The PDK used here is IHP SG13G2 with a modified .lib file: the timing, capacitance and power values were changed, while the .lef, .gds and wire RC files are unchanged. All results below are for the modified .lib, and differ from what the original PDK gives.

## src/rtl/jesd_tx_framer.sv

```systemverilog
// JESD204B transmit link-layer framer for one lane: CGS -> ILAS -> DATA sequencing,
// control-character insertion, end-of-frame/multiframe replacement and beat markers.
module jesd_tx_framer #(
  parameter int PARALLEL_OCTETS  = 4,
  parameter int F                = 4,
  parameter int K                = 8,
  parameter int ILAS_MULTIFRAMES = 4
) (
  input  logic                           clk_i,
  input  logic                           rst_ni,
  input  logic                           sync_ni,
  input  logic [111:0]                   ilas_cfg_i,
  input  logic [8*PARALLEL_OCTETS-1:0]   data_i,
  output logic                           data_ready_o,
  output logic [8*PARALLEL_OCTETS-1:0]   data_o,
  output logic [PARALLEL_OCTETS-1:0]     charisk_o,
  output logic [PARALLEL_OCTETS-1:0]     sof_o,
  output logic [PARALLEL_OCTETS-1:0]     eof_o,
  output logic [PARALLEL_OCTETS-1:0]     somf_o,
  output logic [PARALLEL_OCTETS-1:0]     eomf_o,
  output logic                           link_up_o
);

  localparam int P   = PARALLEL_OCTETS;
  localparam int FPB = F / P;
  localparam int MFB = F * K / P;
  localparam int FW  = (FPB > 1) ? $clog2(FPB) : 1;
  localparam int LW  = (MFB > 1) ? $clog2(MFB) : 1;
  localparam int MW  = (ILAS_MULTIFRAMES > 1) ? $clog2(ILAS_MULTIFRAMES) : 1;

  localparam logic [1:0] ST_CGS  = 2'd0;
  localparam logic [1:0] ST_ILAS = 2'd1;
  localparam logic [1:0] ST_DATA = 2'd2;

  logic [1:0]      state_reg;
  logic [FW-1:0]   frame_reg;
  logic [LW-1:0]   lmfc_reg;
  logic [MW-1:0]   ilas_mf_reg;
  logic [7:0]      prev_reg;
  logic            prev_valid_reg;

  logic            frame_last;
  logic            lmfc_last;
  logic            ilas_last;
  logic            ilas_m1;
  logic [7:0]      d_last;
  logic [8*P-1:0]  data_next;
  logic [P-1:0]    charisk_next;
  logic [7:0]      cfg_octets [16];

  assign frame_last   = (frame_reg == FW'(FPB - 1));
  assign lmfc_last    = (lmfc_reg == LW'(MFB - 1));
  assign ilas_last    = (ilas_mf_reg == MW'(ILAS_MULTIFRAMES - 1));
  assign ilas_m1      = (ilas_mf_reg == MW'(1));
  assign d_last       = data_i[8*P-1 -: 8];
  assign data_ready_o = (state_reg == ST_DATA);

  // Pad the 14 configuration octets to 16 so the ILAS lookup can use a 4-bit index.
  for (genvar gi = 0; gi < 16; gi++) begin : g_cfg
    if (gi < 14) begin : g_oct
      assign cfg_octets[gi] = ilas_cfg_i[8*gi +: 8];
    end else begin : g_pad
      assign cfg_octets[gi] = 8'h00;
    end
  end

  for (genvar gi = 0; gi < P; gi++) begin : g_lane
    logic [15:0] n;
    logic [7:0]  d;
    logic [7:0]  oct;
    logic        k;

    assign d = data_i[8*gi +: 8];
    assign n = 16'(lmfc_reg) * 16'(P) + 16'(gi);

    always_comb begin
      oct = 8'hBC;
      k   = 1'b1;
      case (state_reg)
        ST_ILAS: begin
          if (n == 16'd0) begin
            oct = 8'h1C;
          end else if (n == 16'(F*K - 1)) begin
            oct = 8'h7C;
          end else if (ilas_m1 && n == 16'd1) begin
            oct = 8'h9C;
          end else if (ilas_m1 && n <= 16'd15) begin
            oct = cfg_octets[4'(n - 16'd2)];
            k   = 1'b0;
          end else begin
            oct = n[7:0];
            k   = 1'b0;
          end
        end
        ST_DATA: begin
          oct = d;
          k   = 1'b0;
          // Only the last octet of a frame is a replacement candidate.
          if (gi == P-1 && frame_last && prev_valid_reg && d == prev_reg) begin
            oct = lmfc_last ? 8'h7C : 8'hFC;
            k   = 1'b1;
          end
        end
        default: ;
      endcase
    end

    assign data_next[8*gi +: 8] = oct;
    assign charisk_next[gi]     = k;
  end

  always_ff @(posedge clk_i) begin
    if (!rst_ni) begin
      state_reg      <= ST_CGS;
      frame_reg      <= '0;
      lmfc_reg       <= '0;
      ilas_mf_reg    <= '0;
      prev_reg       <= '0;
      prev_valid_reg <= 1'b0;
      data_o         <= {P{8'hBC}};
      charisk_o      <= '1;
      sof_o          <= '0;
      eof_o          <= '0;
      somf_o         <= '0;
      eomf_o         <= '0;
      link_up_o      <= 1'b0;
    end else begin
      frame_reg <= frame_last ? '0 : frame_reg + 1'b1;
      lmfc_reg  <= lmfc_last ? '0 : lmfc_reg + 1'b1;
      data_o    <= data_next;
      charisk_o <= charisk_next;
      sof_o     <= P'(frame_reg == '0);
      eof_o     <= P'(frame_last) << (P - 1);
      somf_o    <= P'(lmfc_reg == '0);
      eomf_o    <= P'(lmfc_last) << (P - 1);
      link_up_o <= (state_reg == ST_DATA);

      if (state_reg != ST_DATA) prev_valid_reg <= 1'b0;

      case (state_reg)
        ST_CGS: begin
          if (sync_ni && lmfc_last) begin
            state_reg   <= ST_ILAS;
            ilas_mf_reg <= '0;
          end
        end
        ST_ILAS: begin
          if (!sync_ni) begin
            state_reg   <= ST_CGS;
            ilas_mf_reg <= '0;
          end else if (lmfc_last) begin
            if (ilas_last) begin
              state_reg   <= ST_DATA;
              ilas_mf_reg <= '0;
            end else begin
              ilas_mf_reg <= ilas_mf_reg + 1'b1;
            end
          end
        end
        ST_DATA: begin
          if (!sync_ni) begin
            state_reg      <= ST_CGS;
            prev_valid_reg <= 1'b0;
          end else if (frame_last) begin
            // Compare against the original octet, never the replacement.
            prev_reg       <= d_last;
            prev_valid_reg <= 1'b1;
          end
        end
        default: state_reg <= ST_CGS;
      endcase
    end
  end

endmodule

```

## config.mk

```make
export PLATFORM = ihp-sg13g2
export DESIGN_NAME = jesd_tx_framer
export DESIGN_NICKNAME = d
export VERILOG_FILES = /design/src/rtl/jesd_tx_framer.sv
export SDC_FILE = /design/constraint.sdc
export NUM_CORES = 1
export LEC_CHECK = 0
export BUFFER_PORTS_ARGS = -buffer_cell sg13g2_buf_2
export CAP_MARGIN = 20
export CORE_MARGIN = 22
export CORE_UTILIZATION = 45
export CTS_CLUSTER_SIZE = 5
export DETAILED_ROUTE_END_ITERATION = 12
export LIB_FILES = /design/modified/sg13g2_stdcell_typ_1p20V_25C.lib
export PLACE_DENSITY = 0.76
export SYNTH_ARGS = -nofsm -noshare
export SYNTH_HDL_FRONTEND = slang
export SYNTH_SLANG_ARGS = --single-unit
```

## constraint.sdc

```tcl
create_clock -name clk_i -period 1.8 [get_ports clk_i]
set_input_delay 0.09 -clock clk_i [delete_from_list [all_inputs] [get_ports clk_i]]
set_output_delay 0.09 -clock clk_i [all_outputs]
set_load 0.05 [all_outputs]
```

## ihp-sg13g2_excerpts/config.mk

```make
# Some lines of ihp-sg13g2/config.mk
# A value set with ?= is a default, which the design's own settings replace.
export DONT_USE_CELLS += \
sg13g2_lgcp_1 \
sg13g2_sighold \
sg13g2_slgcp_1 \
sg13g2_dfrbp_2
export MIN_ROUTING_LAYER    ?= Metal2
export MAX_ROUTING_LAYER    ?= Metal5
```

## ihp-sg13g2_excerpts/tech.lef

```lef
# Some lines of ihp-sg13g2/lef/sg13g2_tech.lef
LAYER Metal2
  TYPE ROUTING ;
  DIRECTION VERTICAL ;
  PITCH 0.48 ;
  WIDTH 0.20 ;
END Metal2
LAYER Metal3
  TYPE ROUTING ;
  DIRECTION HORIZONTAL ;
  PITCH 0.42 ;
  WIDTH 0.20 ;
END Metal3
LAYER Metal4
  TYPE ROUTING ;
  DIRECTION VERTICAL ;
  PITCH 0.48 ;
  WIDTH 0.20 ;
END Metal4
LAYER Metal5
  TYPE ROUTING ;
  DIRECTION HORIZONTAL ;
  PITCH 0.42 ;
  WIDTH 0.20 ;
END Metal5
# Some lines of ihp-sg13g2/lef/sg13g2_stdcell.lef
SITE CoreSite
  CLASS CORE ;
  SIZE 0.48 BY 3.78 ;
END CoreSite
```

## ihp-sg13g2_excerpts/setRC.tcl

```tcl
# Some lines of ihp-sg13g2/setRC.tcl
# kohm/um and pF/um, for estimates until the routed wires are extracted.
set_layer_rc -layer Metal2 -resistance 2.53519E-03 -capacitance 1.69121E-04
set_layer_rc -layer Metal3 -resistance 1.54329E-03 -capacitance 1.82832E-04
set_layer_rc -layer Metal4 -resistance 6.31424E-04 -capacitance 1.66454E-04
set_layer_rc -layer Metal5 -resistance 6.84051E-04 -capacitance 8.57431E-05
set_wire_rc -signal -resistance 2.07259E-03 -capacitance 1.73072E-04
set_wire_rc -clock -resistance 2.48603E-03 -capacitance 1.44812E-04
```

## ihp-sg13g2_excerpts/modified/cells.lib

```liberty
/* Modified .lib (not the original IHP SG13G2 values) */
/* An excerpt, not the whole library; the values are the modified ones that the flow read. Cells:
   for some kinds of gate, the type with the most total area after synthesis (run 1). Some cells of
   the worst setup path after layout (run 1) are included. Some of that path's arcs have their delay
   table, with only the index points near the path's slews and loads. The other tables are samples,
   cut to their first index points. Other cells, attributes and tables are omitted. */
/* /design/modified/sg13g2_stdcell_typ_1p20V_25C.lib (modified) */
library (sg13g2_stdcell_typ_1p20V_25C) {
  delay_model : table_lookup;
  capacitive_load_unit (1,pf);
  leakage_power_unit : "1pW";
  time_unit : "1ns";
  voltage_unit : "1V";
  input_threshold_pct_fall : 50;
  input_threshold_pct_rise : 50;
  nom_voltage : 1.2;
  output_threshold_pct_fall : 50;
  output_threshold_pct_rise : 50;
  slew_lower_threshold_pct_fall : 20;
  slew_lower_threshold_pct_rise : 20;
  slew_upper_threshold_pct_fall : 80;
  slew_upper_threshold_pct_rise : 80;
  power_lut_template (POWER_7x7ds1) {
    variable_1 : input_transition_time;
    variable_2 : total_output_net_capacitance;
  }
  lu_table_template (TIMING_DELAY_7x7ds1) {
    variable_1 : input_net_transition;
    variable_2 : total_output_net_capacitance;
  }
  power_lut_template (passive_POWER_7x1ds1) {
    variable_1 : input_transition_time;
  }
  cell (sg13g2_a22oi_1) {
    area : 10.8486;
    cell_leakage_power : 334.665;
    pin (Y) {
      direction : "output";
      function : "!((A1*A2)+(B1*B2))";
      timing () {
        related_pin : "A1";
        timing_sense : negative_unate;
        timing_type : combinational;
        cell_rise (TIMING_DELAY_7x7ds1) {
          index_1 ("0.0186, 0.0966");
          index_2 ("0.001, 0.0234");
          values ( \
            "0.0903058, 0.309868", \
            "0.136987, 0.36549" \
          );
        }
      }
      internal_power () {
        related_pin : "B2";
        rise_power (POWER_7x7ds1) {
          index_1 ("0.0186, 0.0966");
          index_2 ("0.001, 0.0234, 0.039");
          values ( \
            "0.00261978, 0.00286716, 0.00285522", \
            "0.00235169, 0.00263824, 0.00269941" \
          );
        }
      }
    }
    pin (A1) {
      direction : "input";
      capacitance : 0.00229667;
      rise_capacitance : 0.00227962;
      fall_capacitance : 0.00231372;
    }
    pin (A2) {
      direction : "input";
      capacitance : 0.00229081;
      rise_capacitance : 0.00232882;
      fall_capacitance : 0.0022528;
    }
    pin (B1) {
      direction : "input";
      capacitance : 0.00224802;
      rise_capacitance : 0.00234954;
      fall_capacitance : 0.00214652;
    }
    pin (B2) {
      direction : "input";
      capacitance : 0.00223139;
      rise_capacitance : 0.0022783;
      fall_capacitance : 0.00218448;
    }
  }
  cell (sg13g2_and2_1) {
    area : 9.072;
    cell_leakage_power : 322.007;
    pin (X) {
      direction : "output";
      function : "(A*B)";
      timing () {
        related_pin : "A";
        timing_sense : positive_unate;
        timing_type : combinational;
        cell_rise (TIMING_DELAY_7x7ds1) {
          index_1 ("0.0186, 0.0966, 0.174");
          index_2 ("0.001, 0.0234, 0.039");
          values ( \
            "0.0616567, 0.125626, 0.16627", \
            "0.0915931, 0.156468, 0.197041", \
            "0.111238, 0.176881, 0.217665" \
          );
        }
      }
    }
    pin (A) {
      direction : "input";
      capacitance : 0.00185607;
      rise_capacitance : 0.00185739;
      fall_capacitance : 0.00185474;
    }
    pin (B) {
      direction : "input";
      capacitance : 0.00185137;
      rise_capacitance : 0.00189033;
      fall_capacitance : 0.0018124;
    }
  }
  cell (sg13g2_buf_1) {
    area : 7.2576;
    pin (X) {
      direction : "output";
      function : "A";
      timing () {
        related_pin : "A";
        timing_sense : positive_unate;
        timing_type : combinational;
        cell_rise (TIMING_DELAY_7x7ds1) {
          index_1 ("0.0186, 0.0966, 0.174, 0.3294");
          index_2 ("0.001, 0.0234, 0.039");
          values ( \
            "0.055168, 0.128, 0.176369", \
            "0.0921015, 0.165643, 0.214091", \
            "0.115205, 0.189565, 0.237921", \
            "0.147528, 0.225001, 0.273266" \
          );
        }
      }
    }
    pin (A) {
      direction : "input";
      capacitance : 0.00167491;
      rise_capacitance : 0.00169662;
      fall_capacitance : 0.0016532;
    }
  }
  cell (sg13g2_buf_2) {
    area : 9.072;
    pin (X) {
      direction : "output";
      function : "A";
      timing () {
        related_pin : "A";
        timing_sense : positive_unate;
        timing_type : combinational;
        cell_rise (TIMING_DELAY_7x7ds1) {
          index_1 ("0.0186, 0.0966, 0.174, 0.3294");
          index_2 ("0.0468, 0.078");
          values ( \
            "0.140084, 0.188663", \
            "0.182843, 0.231368", \
            "0.211376, 0.259976", \
            "0.254986, 0.302795" \
          );
        }
      }
    }
    pin (A) {
      direction : "input";
      capacitance : 0.00193825;
      rise_capacitance : 0.00197062;
      fall_capacitance : 0.00190588;
    }
  }
  cell (sg13g2_buf_4) {
    area : 14.5152;
    cell_leakage_power : 441.934;
    pin (X) {
      direction : "output";
      function : "A";
    }
    pin (A) {
      direction : "input";
      capacitance : 0.00273959;
      rise_capacitance : 0.00285581;
      fall_capacitance : 0.00262338;
    }
  }
  cell (sg13g2_dfrbpq_1) {
    area : 48.9888;
    cell_leakage_power : 1163.98;
    pin (Q) {
      direction : "output";
      function : "IQ";
      timing () {
        related_pin : "CLK";
        timing_sense : non_unate;
        timing_type : rising_edge;
        cell_fall (TIMING_DELAY_7x7ds1) {
          index_1 ("0.0186, 0.0966, 0.174");
          index_2 ("0.001, 0.0234, 0.039");
          values ( \
            "0.175885, 0.238395, 0.277853", \
            "0.218759, 0.281412, 0.321027", \
            "0.247582, 0.310202, 0.349774" \
          );
        }
      }
    }
    pin (CLK) {
      direction : "input";
      capacitance : 0.00213265;
      rise_capacitance : 0.0022864;
      fall_capacitance : 0.00195328;
      internal_power () {
        rise_power (passive_POWER_7x1ds1) {
          index_1 ("0.0186, 0.0966, 0.174");
          values ( \
            "0.00806416, 0.00778216, 0.00780144" \
          );
        }
      }
    }
    pin (D) {
      direction : "input";
      capacitance : 0.00109311;
      rise_capacitance : 0.00108534;
      fall_capacitance : 0.00110088;
    }
    pin (RESET_B) {
      direction : "input";
      capacitance : 0.00391673;
      rise_capacitance : 0.00392437;
      fall_capacitance : 0.00391035;
    }
    ff (IQ,IQN) {
      clear : "RESET_B'";
      clocked_on : "CLK";
      next_state : "D";
    }
  }
  cell (sg13g2_inv_1) {
    area : 5.4432;
    cell_leakage_power : 158.768;
    pin (Y) {
      direction : "output";
      function : "!(A)";
    }
    pin (A) {
      direction : "input";
      capacitance : 0.00217926;
      rise_capacitance : 0.00221859;
      fall_capacitance : 0.00213994;
    }
  }
  cell (sg13g2_inv_2) {
    area : 7.2576;
    pin (Y) {
      direction : "output";
      function : "!(A)";
      timing () {
        related_pin : "A";
        timing_sense : negative_unate;
        timing_type : combinational;
        cell_rise (TIMING_DELAY_7x7ds1) {
          index_1 ("0.0186, 0.0966, 0.174");
          index_2 ("0.001, 0.0468, 0.078");
          values ( \
            "0.0282532, 0.133197, 0.201527", \
            "0.0531883, 0.200211, 0.271281", \
            "0.0652959, 0.252966, 0.332565" \
          );
        }
      }
    }
    pin (A) {
      direction : "input";
      capacitance : 0.00431291;
      rise_capacitance : 0.00439006;
      fall_capacitance : 0.00423575;
    }
  }
  cell (sg13g2_inv_4) {
    area : 10.8864;
    pin (Y) {
      direction : "output";
      function : "!(A)";
      timing () {
        related_pin : "A";
        timing_sense : negative_unate;
        timing_type : combinational;
        cell_rise (TIMING_DELAY_7x7ds1) {
          index_1 ("0.0966, 0.174");
          index_2 ("0.001, 0.0936");
          values ( \
            "0.0490843, 0.200382", \
            "0.059994, 0.253337" \
          );
        }
      }
    }
    pin (A) {
      direction : "input";
      capacitance : 0.00852804;
      rise_capacitance : 0.00868095;
      fall_capacitance : 0.00837505;
    }
  }
  cell (sg13g2_mux4_1) {
    area : 38.1024;
    cell_leakage_power : 1167.09;
    pin (X) {
      direction : "output";
      function : "(A0*(!S0*!S1))+(A1*(S0*!S1))+(A2*(!S0*S1))+(A3*(S0*S1))";
      timing () {
        related_pin : "A0";
        timing_sense : positive_unate;
        timing_type : combinational;
        cell_rise (TIMING_DELAY_7x7ds1) {
          index_1 ("0.0186, 0.0966, 0.174");
          index_2 ("0.001, 0.0234");
          values ( \
            "0.182866, 0.288843", \
            "0.226693, 0.33285", \
            "0.263344, 0.370761" \
          );
        }
      }
      internal_power () {
        related_pin : "S1";
        rise_power (POWER_7x7ds1) {
          index_1 ("0.0186, 0.0966");
          index_2 ("0.001, 0.0234, 0.039");
          values ( \
            "0.00416442, 0.00433198, 0.00435757", \
            "0.00432873, 0.00453167, 0.004545" \
          );
        }
      }
    }
    pin (A0) {
      direction : "input";
      capacitance : 0.0020868;
      rise_capacitance : 0.00211941;
      fall_capacitance : 0.00205419;
    }
    pin (A1) {
      direction : "input";
      capacitance : 0.00206981;
      rise_capacitance : 0.00210041;
      fall_capacitance : 0.00203921;
    }
    pin (A2) {
      direction : "input";
      capacitance : 0.00208579;
      rise_capacitance : 0.0021171;
      fall_capacitance : 0.00205448;
    }
    pin (A3) {
      direction : "input";
      capacitance : 0.00213211;
      rise_capacitance : 0.00216254;
      fall_capacitance : 0.00210166;
    }
    pin (S0) {
      direction : "input";
      capacitance : 0.00618659;
      rise_capacitance : 0.007373;
      fall_capacitance : 0.00500017;
    }
    pin (S1) {
      direction : "input";
      capacitance : 0.00376354;
      rise_capacitance : 0.00380498;
      fall_capacitance : 0.0037221;
    }
  }
  cell (sg13g2_nand2_1) {
    area : 7.2576;
    cell_leakage_power : 168.991;
    pin (Y) {
      direction : "output";
      function : "!(A*B)";
    }
    pin (A) {
      direction : "input";
      capacitance : 0.00274163;
      rise_capacitance : 0.00278126;
      fall_capacitance : 0.00270201;
    }
    pin (B) {
      direction : "input";
      capacitance : 0.00282921;
      rise_capacitance : 0.00294123;
      fall_capacitance : 0.00271719;
    }
  }
  cell (sg13g2_nand2_2) {
    area : 10.8864;
    pin (Y) {
      direction : "output";
      function : "!(A*B)";
      timing () {
        related_pin : "B";
        timing_sense : negative_unate;
        timing_type : combinational;
        cell_fall (TIMING_DELAY_7x7ds1) {
          index_1 ("0.0186, 0.0966");
          index_2 ("0.001, 0.0468");
          values ( \
            "0.0375646, 0.149167", \
            "0.0642382, 0.190571" \
          );
        }
      }
    }
    pin (A) {
      direction : "input";
      capacitance : 0.00531204;
      rise_capacitance : 0.00540001;
      fall_capacitance : 0.00522408;
    }
    pin (B) {
      direction : "input";
      capacitance : 0.00542747;
      rise_capacitance : 0.00565469;
      fall_capacitance : 0.00520025;
    }
  }
  cell (sg13g2_nor2_1) {
    area : 7.2576;
    cell_leakage_power : 158.384;
    pin (Y) {
      direction : "output";
      function : "!(A+B)";
      timing () {
        related_pin : "A";
        timing_sense : negative_unate;
        timing_type : combinational;
        cell_rise (TIMING_DELAY_7x7ds1) {
          index_1 ("0.0186, 0.0966");
          index_2 ("0.001, 0.0234, 0.039");
          values ( \
            "0.0545323, 0.224792, 0.341505", \
            "0.0852938, 0.265252, 0.382357" \
          );
        }
      }
    }
    pin (A) {
      direction : "input";
      capacitance : 0.00234132;
      rise_capacitance : 0.00231938;
      fall_capacitance : 0.00236327;
    }
    pin (B) {
      direction : "input";
      capacitance : 0.00224768;
      rise_capacitance : 0.00230443;
      fall_capacitance : 0.00219091;
    }
  }
  cell (sg13g2_o21ai_1) {
    area : 9.072;
    cell_leakage_power : 198.825;
    pin (Y) {
      direction : "output";
      function : "!((A1+A2)*B1)";
      timing () {
        related_pin : "A1";
        timing_sense : negative_unate;
        timing_type : combinational;
        cell_rise (TIMING_DELAY_7x7ds1) {
          index_1 ("0.0186, 0.0966, 0.174");
          index_2 ("0.001, 0.0234, 0.039");
          values ( \
            "0.0909044, 0.304133, 0.450138", \
            "0.129674, 0.348204, 0.494594", \
            "0.154882, 0.38592, 0.532847" \
          );
        }
      }
    }
    pin (A1) {
      direction : "input";
      capacitance : 0.00313554;
      rise_capacitance : 0.00322169;
      fall_capacitance : 0.0030494;
    }
    pin (A2) {
      direction : "input";
      capacitance : 0.00310676;
      rise_capacitance : 0.00328061;
      fall_capacitance : 0.0029329;
    }
    pin (B1) {
      direction : "input";
      capacitance : 0.00298496;
      rise_capacitance : 0.00306865;
      fall_capacitance : 0.00290127;
    }
  }
  cell (sg13g2_or2_1) {
    area : 9.072;
    cell_leakage_power : 241.28;
    pin (X) {
      direction : "output";
      function : "(A+B)";
      timing () {
        related_pin : "A";
        timing_sense : positive_unate;
        timing_type : combinational;
        cell_rise (TIMING_DELAY_7x7ds1) {
          index_1 ("0.0186, 0.0966, 0.174");
          index_2 ("0.001, 0.0234, 0.039");
          values ( \
            "0.0597487, 0.129681, 0.17572", \
            "0.0991422, 0.16963, 0.215725", \
            "0.124547, 0.195956, 0.242008" \
          );
        }
      }
    }
    pin (A) {
      direction : "input";
      capacitance : 0.00195031;
      rise_capacitance : 0.00194285;
      fall_capacitance : 0.00195777;
    }
    pin (B) {
      direction : "input";
      capacitance : 0.00181472;
      rise_capacitance : 0.00185568;
      fall_capacitance : 0.00177376;
    }
  }
  cell (sg13g2_tiehi) {
    area : 7.2576;
    cell_leakage_power : 116.713;
    pin (L_HI) {
      direction : "output";
      function : "1";
    }
  }
  cell (sg13g2_xnor2_1) {
    area : 14.5152;
    cell_leakage_power : 446.016;
    pin (Y) {
      direction : "output";
      function : "!(A^B)";
      timing () {
        related_pin : "A";
        timing_sense : non_unate;
        timing_type : combinational;
        cell_rise (TIMING_DELAY_7x7ds1) {
          index_1 ("0.0186, 0.0966");
          index_2 ("0.001, 0.0234");
          values ( \
            "0.0614676, 0.210649", \
            "0.0925897, 0.246999" \
          );
        }
      }
    }
    pin (A) {
      direction : "input";
      capacitance : 0.00387904;
      rise_capacitance : 0.00390194;
      fall_capacitance : 0.00385613;
    }
    pin (B) {
      direction : "input";
      capacitance : 0.00351093;
      rise_capacitance : 0.00352563;
      fall_capacitance : 0.00349624;
    }
  }
}
```

Results with the modified .lib:
# ---- The excerpt's cells in the synthesized netlist (run 1)
# lib_cell count total_area_um2
set synth_cells_by_type {}
lappend synth_cells_by_type {dfrbpq_1 57 2792.4}
lappend synth_cells_by_type {mux4_1 12 457.2}
lappend synth_cells_by_type {a22oi_1 25 271.2}
lappend synth_cells_by_type {o21ai_1 25 226.8}
lappend synth_cells_by_type {nor2_1 25 181.4}
lappend synth_cells_by_type {buf_4 10 145.2}
lappend synth_cells_by_type {and2_1 15 136.1}
lappend synth_cells_by_type {buf_1 18 130.6}
lappend synth_cells_by_type {xnor2_1 9 130.6}
lappend synth_cells_by_type {nand2_1 17 123.4}
lappend synth_cells_by_type {inv_1 19 103.4}
lappend synth_cells_by_type {buf_2 5 45.4}
lappend synth_cells_by_type {or2_1 2 18.1}
lappend synth_cells_by_type {inv_4 1 10.9}
lappend synth_cells_by_type {nand2_2 1 10.9}
lappend synth_cells_by_type {inv_2 1 7.3}
lappend synth_cells_by_type {tiehi 1 7.3}
lappend synth_cells_by_type {{other types (20)} 110 1382.6}
lappend synth_cells_by_type {total 353 6180.7}

# ---- Slew, load and delay along the final worst setup path (run 1)
# Extracted parasitics: loads include the wires, and delays are computed at the effective capacitance, not at the whole load.
dict set report layout_path_start {
  kind {flip-flop to output port}
  launch_clock_arrival_ns 0.3411
}
# lib_cell arc edge_in_out input_wire_delay_ns input_transition_ns fanout load_pF cell_delay_ns
set layout_path_arcs {}
lappend layout_path_arcs {dfrbpq_1 CLK->Q rise->fall 0.0000 0.0340 6 0.0236 0.2471}
lappend layout_path_arcs {inv_2 A->Y fall->rise 0.0003 0.0890 3 0.0145 0.0929}
lappend layout_path_arcs {nand2_2 B->Y rise->fall 0.0001 0.0748 8 0.0391 0.1580}
lappend layout_path_arcs {inv_4 A->Y fall->rise 0.0004 0.1593 3 0.0127 0.0812}
lappend layout_path_arcs {buf_1 A->X rise->rise 0.0001 0.0664 7 0.0316 0.1761}
lappend layout_path_arcs {buf_1 A->X rise->rise 0.0004 0.1494 8 0.0295 0.2006}
lappend layout_path_arcs {buf_2 A->X rise->rise 0.0002 0.1402 1 0.0587 0.2164}
dict set report layout_capture {
  arrival_time_ns 1.5167
  required_time_ns 1.7100
  slack_ns 0.1933
}

Results with the modified .lib:
==> parameters.txt, run 1 <==
Parameter                              Value

Place
  HPWL Detailed    16.02 mm
  Routability cong.    0.6477
  PortBufs    188

Route
  Total DRC errors in the routed layout    0
  Wire length on Metal3    7.968 mm
  Aggregate routed wire length    18.78 mm
  Routed wire length per instance    29.43 um
  WL Metal4    690 um
  Routed length on Metal2    10.12 mm
  Remaining antenna violation count after routing    0
  Initial drt markers    158
  Via count    3493
  Length of the first detailed-routing pass in iterations    6
  Routed via count divided by cell count    5.475

Timing
  Worst-case headroom to the max-slew limit    83.42%
  Maximum clock frequency    622.4 MHz
  Count of endpoints failing hold in the final timing report    0
  Part of the cycle the worst path needs    89.26%
  Setup TNS Final    0 ns
  Max-fanout violation count    1
  Setup violation total in the final timing report    0
  Setup repair after global routing missed its margin    false
  Post-layout min period    1.607 ns
  Clk_skew    0.006716 ns
  Final number of max-transition violations    0
  Least-Margin Pin Slew    0.4158 ns

Setup path
  Critical path launch point type    register
  Required time of the critical path    1.71 ns
  Capturing element type of the critical path    primary output
  Depth of the most critical reg-to-reg path    7
  Arrival time worst endpoint    1.52 ns
  Kind of critical path    reg2out
  Crit path max fanout    8

Clock network
  TritonCTS Buffers    17
  Clock transition at the registers of the reported paths    0.03 ns
  Number of resized instances in the post-cts repair step    0
  Count of H-tree levels built during CTS    4
  Maximum clock path buffer count    2
  TritonCTS clock tree    built
  CTS sink cnt    57
  Number of post-CTS setup repair buffers    0
  Root buf cell    buf_4
  Total of hold buffers inserted after clock tree synthesis    6
  Insertion delay to the later sink of the worst-skew pair    0.34 ns

Finish
  Proportion of layout cells with a drive suffix above 1    33.86%
  Filler Cells Inserted    694
  Area of combinational cells with multiple inputs    0.002792 mm2
  Max reg flops    32
  ANT cells    0
  Net total in the final layout    780
  Layout overhead on the synthesized area    41.30%
  Combined flip-flop and latch cell area    0.002792 mm2

Power
  Max VDD drop    6.533 mV
  PnR Total Power    2.199 mW
  Pwr per Cell Area    251.8 mW/mm2
  Leakage dissipation    653.9 nW

Global route
  Global routing usage summed across all routing layers    9.585%
  GRT Residual Overflow    0
  Antenna violations before repair    0
  Pin count of the biggest net entering global routing    17
  Wire length of the first global-routing pass    26.66 mm
  Vias in the first global route    3554

Yosys
  Number of warnings printed during yosys synthesis    1
  Cell types occupying the most area after synthesis    dfrbpq_1, mux4_1, mux2_1, a22oi_1, o21ai_1
  Mapped cell area    0.006182 mm2
  Top_reg_cell synth    dfrbpq_1
  Number of library cell types mapped by synthesis    37
  Number of flip-flops and latches in the synthesized netlist    57
  Synthesized area per cell    17.51 um2
  Share of synthesized area occupied by flip-flops and latches    45.18%
  Cell type with the highest aggregate area in the netlist    dfrbpq_1
  Synthesized instance count    353
  Fraction of post-synthesis cell area in the top cell type by area    45.18%

Floorplan
  Die Wd    161.2 um
  Core Area    0.01328 mm2
  Tap cell count    0
  Initial standard-cell utilization of the core    46.54%
  I/O pins    201
  Floorplan die height    161.2 um
  Die Footprint    0.02599 mm2
  Count of standard-cell rows    30

Status
  Failing checks    fanout limit
  Status    complete, but fails checks

Hold path
  Worst min path class    in2reg
  Worst hold stages    3

Flow run
  Number of maximum-capacitance violations    0
Yosys cell counts, types with 2 or more instances:
master     n
a21o_1     5
a21oi_1   23
a221oi_1   8
a22oi_1   25
and2_1    15
buf_1     18
buf_2      5
buf_4     10
buf_8      4
dfrbpq_1  57
inv_1     19
mux2_1    19
mux4_1    12
nand2_1   17
nand2b_1   9
nand3_1   10
nor2_1    25
nor2_2     3
nor2b_1    4
nor3_1    12
nor3_2     2
nor4_1     3
o21ai_1   25
or2_1      2
xnor2_1    9
final timing paths:
check                           slack (ns)      endpoint         start
worst max-delay path                  0.19  data_ready_o  state_reg[0]
worst min-delay path                  0.02     data_o[2]     data_i[2]
worst max register to register        0.26     data_o[2]   lmfc_reg[0]
worst min register to register        0.35      eof_o[3]     frame_reg
through the flow:
stage               worst slack [ns]  cells  instance area, um2  hold slack (ns)  util (%)
finish                        0.1933    638                8735          0.02362     65.77
global placement              0.3471    606                8174           0.2873     61.54
detailed placement            0.2853    606                8174           0.2996     61.54
global route                 0.06340    638                8735         0.005324     65.77
CTS                           0.1898    636                8702         0.003891     65.52
floorplan                     0.6031    421                6675           0.1852         -
routing by layer:
layer   global-route usage [%]  share of wire [%]
Metal5                       0                  0
Metal4                  0.3168                3.7
Metal3                   14.28                 42
Metal2                   25.05                 54
placed cells by master (no fill, tap or decap), types with 2 or more instances in the layout:
| cell type | count |
|---|---|
| dlygate4sd3_1 | 8 |
| nor4_1 | 3 |
| xnor2_1 | 9 |
| a21o_1 | 5 |
| tiehi | 57 |
| and2_1 | 15 |
| dfrbpq_1 | 57 |
| nor3_1 | 12 |
| tielo | 13 |
| nand2_1 | 17 |
| nor3_2 | 2 |
| a21oi_1 | 23 |
| mux2_1 | 19 |
| nand3_1 | 10 |
| buf_2 | 188 |
| buf_1 | 35 |
| a22oi_1 | 25 |
| nor2b_1 | 4 |
| nand2b_1 | 9 |
| nor2_1 | 25 |
| o21ai_1 | 25 |
| a221oi_1 | 8 |
| or2_1 | 2 |
| buf_8 | 16 |
| inv_1 | 26 |
| nor2_2 | 3 |
| mux4_1 | 12 |
report_power, final:
part	total [mW]	internal, mW	switching (mW)
Combinational	0.286	0.118	0.168
Sequential	1.21	1.20	0.00618
Clock	0.705	0.383	0.322
Total	2.20	1.70	0.496
critical path, stage by stage (launching register included):
cell and delay (ns):
dfrbpq_1 0.25, inv_2 0.09, nand2_2 0.16, inv_4 0.08, buf_1 0.18, buf_1 0.20
buf_2 0.22
final cells by class:
cell class | instances | area share [%]
Timing Repair Buffer | 231 | 23.93
Sequential cell | 57 | 31.97
Inverter | 21 | 1.392
Tie cell | 70 | 5.816
Clock inverter | 7 | 0.4362
Multi-Input combinational cell | 235 | 31.97
Clock buffer | 17 | 4.487
cell families (layout without fill, tap and decap cells):
| family | after synthesis | in the layout | synth area share, % |
|---|---|---|---|
| compound gates | 86 | 86 | 14.34 |
| xor+xnor | 10 | 10 | 2.348 |
| buf+inv | 59 | 276 | 9.423 |
| simple gates | 108 | 108 | 15.50 |
| flops | 57 | 57 | 45.18 |
| other cells | 2 | 70 | 0.2348 |
| mux | 31 | 31 | 12.98 |
No activity file was read; power rests on OpenSTA's default activity.
==> run 2: changes to the inputs <==
--- a/config.mk
+++ b/config.mk
@@ -13,6 +13,7 @@
 export DETAILED_ROUTE_END_ITERATION = 12
 export LIB_FILES = /design/modified/sg13g2_stdcell_typ_1p20V_25C.lib
 export PLACE_DENSITY = 0.76
+export REMOVE_ABC_BUFFERS = 1
 export SYNTH_ARGS = -nofsm -noshare
 export SYNTH_HDL_FRONTEND = slang
 export SYNTH_SLANG_ARGS = --single-unit
Results with the modified .lib:
==> run 2 against run 1 <==
Effect of this change:
- the flow still finishes with violations (fanout limit)
- die area stayed put
- sequential power about the same
- register-to-register slack about the same
- wire length decreased by 0.98%
- worst setup slack better by 0.071 ns
- final cell count unchanged
- critical path type is now reg2reg
- largest cell class unchanged
- largest power group unchanged
==> parameters.txt, run 2 (synthesis gave the netlist of run 1 again) <==
Parameter                              Value

Status
  Status    complete, but fails checks
  Failing checks    fanout limit

Timing
  Part of the cycle the worst path needs    85.31% (-3.9 points)
  Setup violation total in the final timing report    0 (unchanged)
  Post-layout min period    1.536 ns (-0.07108 ns)
  Count of endpoints failing hold in the final timing report    0 (unchanged)
  Maximum clock frequency    651.2 MHz (+4.6%)
  Least-Margin Pin Slew    0.4987 ns (+0.08290 ns)
  Final hold slack    0.02436 ns (+0.0007396 ns)
  Clk_skew    0.004583 ns (-0.002133 ns)
  Worst-case headroom to the max-slew limit    80.11% (-3.3 points)
  Setup repair after global routing missed its margin    false
  Final number of max-transition violations    0 (unchanged)
  Max-fanout violation count    1 (unchanged)

Setup path
  Setup slack on the worst flop-to-flop path    0.26 ns (about the same)
  Capture point of the worst reg-to-reg path    data_o[30]
  Required time of the critical path    1.95 ns (+0.24 ns)
  Depth of the most critical reg-to-reg path    5 (-2)
  Capturing element type of the critical path    register
  Arrival time worst endpoint    1.68 ns (+0.16 ns)
  Kind of critical path    reg2reg
  Launch point of the worst reg-to-reg path    lmfc_reg[1]
  Crit path max fanout    8 (unchanged)
  Critical path launch point type    register

Clock network
  Number of post-CTS setup repair buffers    0 (unchanged)
  CTS sink cnt    57 (unchanged)
  Insertion delay to the later sink of the worst-skew pair    0.33 ns (about the same)
  Maximum clock path buffer count    2 (unchanged)
  TritonCTS clock tree    built
  Clock transition at the registers of the reported paths    0.03 ns (about the same)
  Root buf cell    buf_4
  TritonCTS Buffers    17 (unchanged)
  Count of H-tree levels built during CTS    4 (unchanged)

Finish
  Layout overhead on the synthesized area    40.92%
  Filler Cells Inserted    705 (+1.6%)
  Net total in the final layout    780 (unchanged)
  ANT cells    0 (unchanged)
  Most common library cell in the layout ignoring fill and taps    buf_2
  Proportion of layout cells with a drive suffix above 1    34.17% (+0.31 points)
  Max reg flops    32 (unchanged)
  Most frequent cells in the layout    buf_2, dfrbpq_1, tiehi

Place
  HPWL Detailed    15.75 mm (-1.7%)
  PortBufs    188 (unchanged)
  Routability cong.    0.6437 (-0.62%)

Global route
  Pin count of the biggest net entering global routing    17 (unchanged)
  Vias in the first global route    3544 (-0.28%)
  Wire length of the first global-routing pass    26.58 mm (-0.30%)
  Metal3 routing resource usage after global routing    14.56% (+0.28 points)
  GR Metal4 Demand/Resource    0.3521% (+0.035 points)
  GRT Residual Overflow    0 (unchanged)
  Global routing usage summed across all routing layers    9.562% (-0.023 points)
  Metal2 Use GR    24.54% (-0.51 points)
  Antenna violations before repair    0 (unchanged)
  Most used routing layer    Metal2

Hold path
  Origin of the worst min-delay path    data_i[17]
  Worst hold stages    3 (unchanged)
  Worst min path class    in2reg
  Hold worst-path end    data_o[17]

Floorplan
  Initial standard-cell utilization of the core    46.54% (unchanged)
  Floorplan die height    161.2 um (unchanged)
  Die Footprint    0.02599 mm2 (unchanged)
  Tap cell count    0 (unchanged)
  Core Area    0.01328 mm2 (unchanged)
  Count of standard-cell rows    30 (unchanged)
  I/O pins    201 (unchanged)
  Die Wd    161.2 um (unchanged)

Route
  Via count    3402 (-2.6%)
  Aggregate routed wire length    18.59 mm (-0.98%)
  Routed via count divided by cell count    5.332 (-2.6%)
  Length of the first detailed-routing pass in iterations    4 (-2)
  Remaining antenna violation count after routing    0 (unchanged)
  Initial drt markers    151 (-4.4%)
  Routed wire length per instance    29.14 um (-0.98%)
  Total DRC errors in the routed layout    0 (unchanged)

Power
  Combinational fraction of design power    13.0% (about the same)
  Pwr per Cell Area    251.4 mW/mm2 (-0.16%)
  Clock power share    31.8% (-0.3 points)
  PnR Total Power    2.190 mW (-0.43%)
  Switching share of power    22.30% (-0.26 points)
  Max VDD drop    5.778 mV (-12%)
  Leakage dissipation    649.8 nW (-0.63%)
  Internal power contribution    1.701 mW (about the same)
  Power dissipated by switching net loads    488.4 uW (-1.6%)
  Seq pwr share    55.2% (+0.3 points)

Flow run
  Number of maximum-capacitance violations    0 (unchanged)
## run 2: layout make-up
cell class | instances | area (um2) | share of cell area [%]
clock buffers | 17 | 391.9 | 4.499
clock inverters | 7 | 38.10 | 0.4374
inverters | 21 | 121.6 | 1.396
multi-input cells | 235 | 2792 | 32.06
flip-flops and latches | 57 | 2792 | 32.06
tie cells | 70 | 508.0 | 5.832
repair buffers | 231 | 2067 | 23.72
## run 2: power groups by stage
| stage | registers, mW | logic, mW | clock network [mW] |
|---|---|---|---|
| 3_3_place_gp | 1.22 | 0.262 | 0 |
| 3_5_place_dp | 1.22 | 0.271 | 0 |
| 2_1_floorplan | 1.25 | 0.126 | 0 |
| 6_report | 1.21 | 0.285 | 0.697 |
| 4_1_cts | 1.21 | 0.277 | 0.717 |
| 5_1_grt | 1.21 | 0.312 | 0.764 |
## run 2: how the worst max path moves through the flow
stage	start	to	slack, ns
after floorplan	lmfc_reg[1]	data_o[15]	-0.24
after global placement	lmfc_reg[1]	data_o[30]	0.36
after detailed placement	lmfc_reg[1]	data_o[30]	0.29
after CTS	lmfc_reg[1]	data_o[30]	0.29
after global routing	lmfc_reg[1]	data_o[30]	0.15
final	lmfc_reg[1]	data_o[30]	0.26
## run 2: metrics by stage
step           TNS, ns  cell area [um2]  std cells  util [%]  worst slack, ns
2_1_floorplan  -0.5791             6214        383         -          -0.2397
5_1_grt              0             8711        638     65.59           0.1458
6_report             0             8711        638     65.59           0.2644
3_3_place_gp         0             8199        609     61.73           0.3597
4_1_cts              0             8695        637     65.46           0.2878
3_5_place_dp         0             8199        609     61.73           0.2919
## run 2: critical path, stage by stage (launching register included)
cell and delay, ns:
dfrbpq_1 0.23, buf_2 0.19, buf_1 0.24, mux4_1 0.25
a221oi_1 0.24, a21oi_1 0.21
## run 2: metal layers
| layer | up-vias | wire [um] | share of wire (%) |
|---|---|---|---|
| Metal5 | - | 27 | 0.15 |
| Metal4 | 4 | 749 | 4.0 |
| Metal3 | 110 | 7932 | 43 |
| Metal2 | 1499 | 9885 | 53 |
| Metal1 | 1789 | - | - |
## run 2: repair_timing
item,in CTS,in global routing
hold buffers,4,1
endpoints found under the hold margin,9,1
resized for setup,0,0
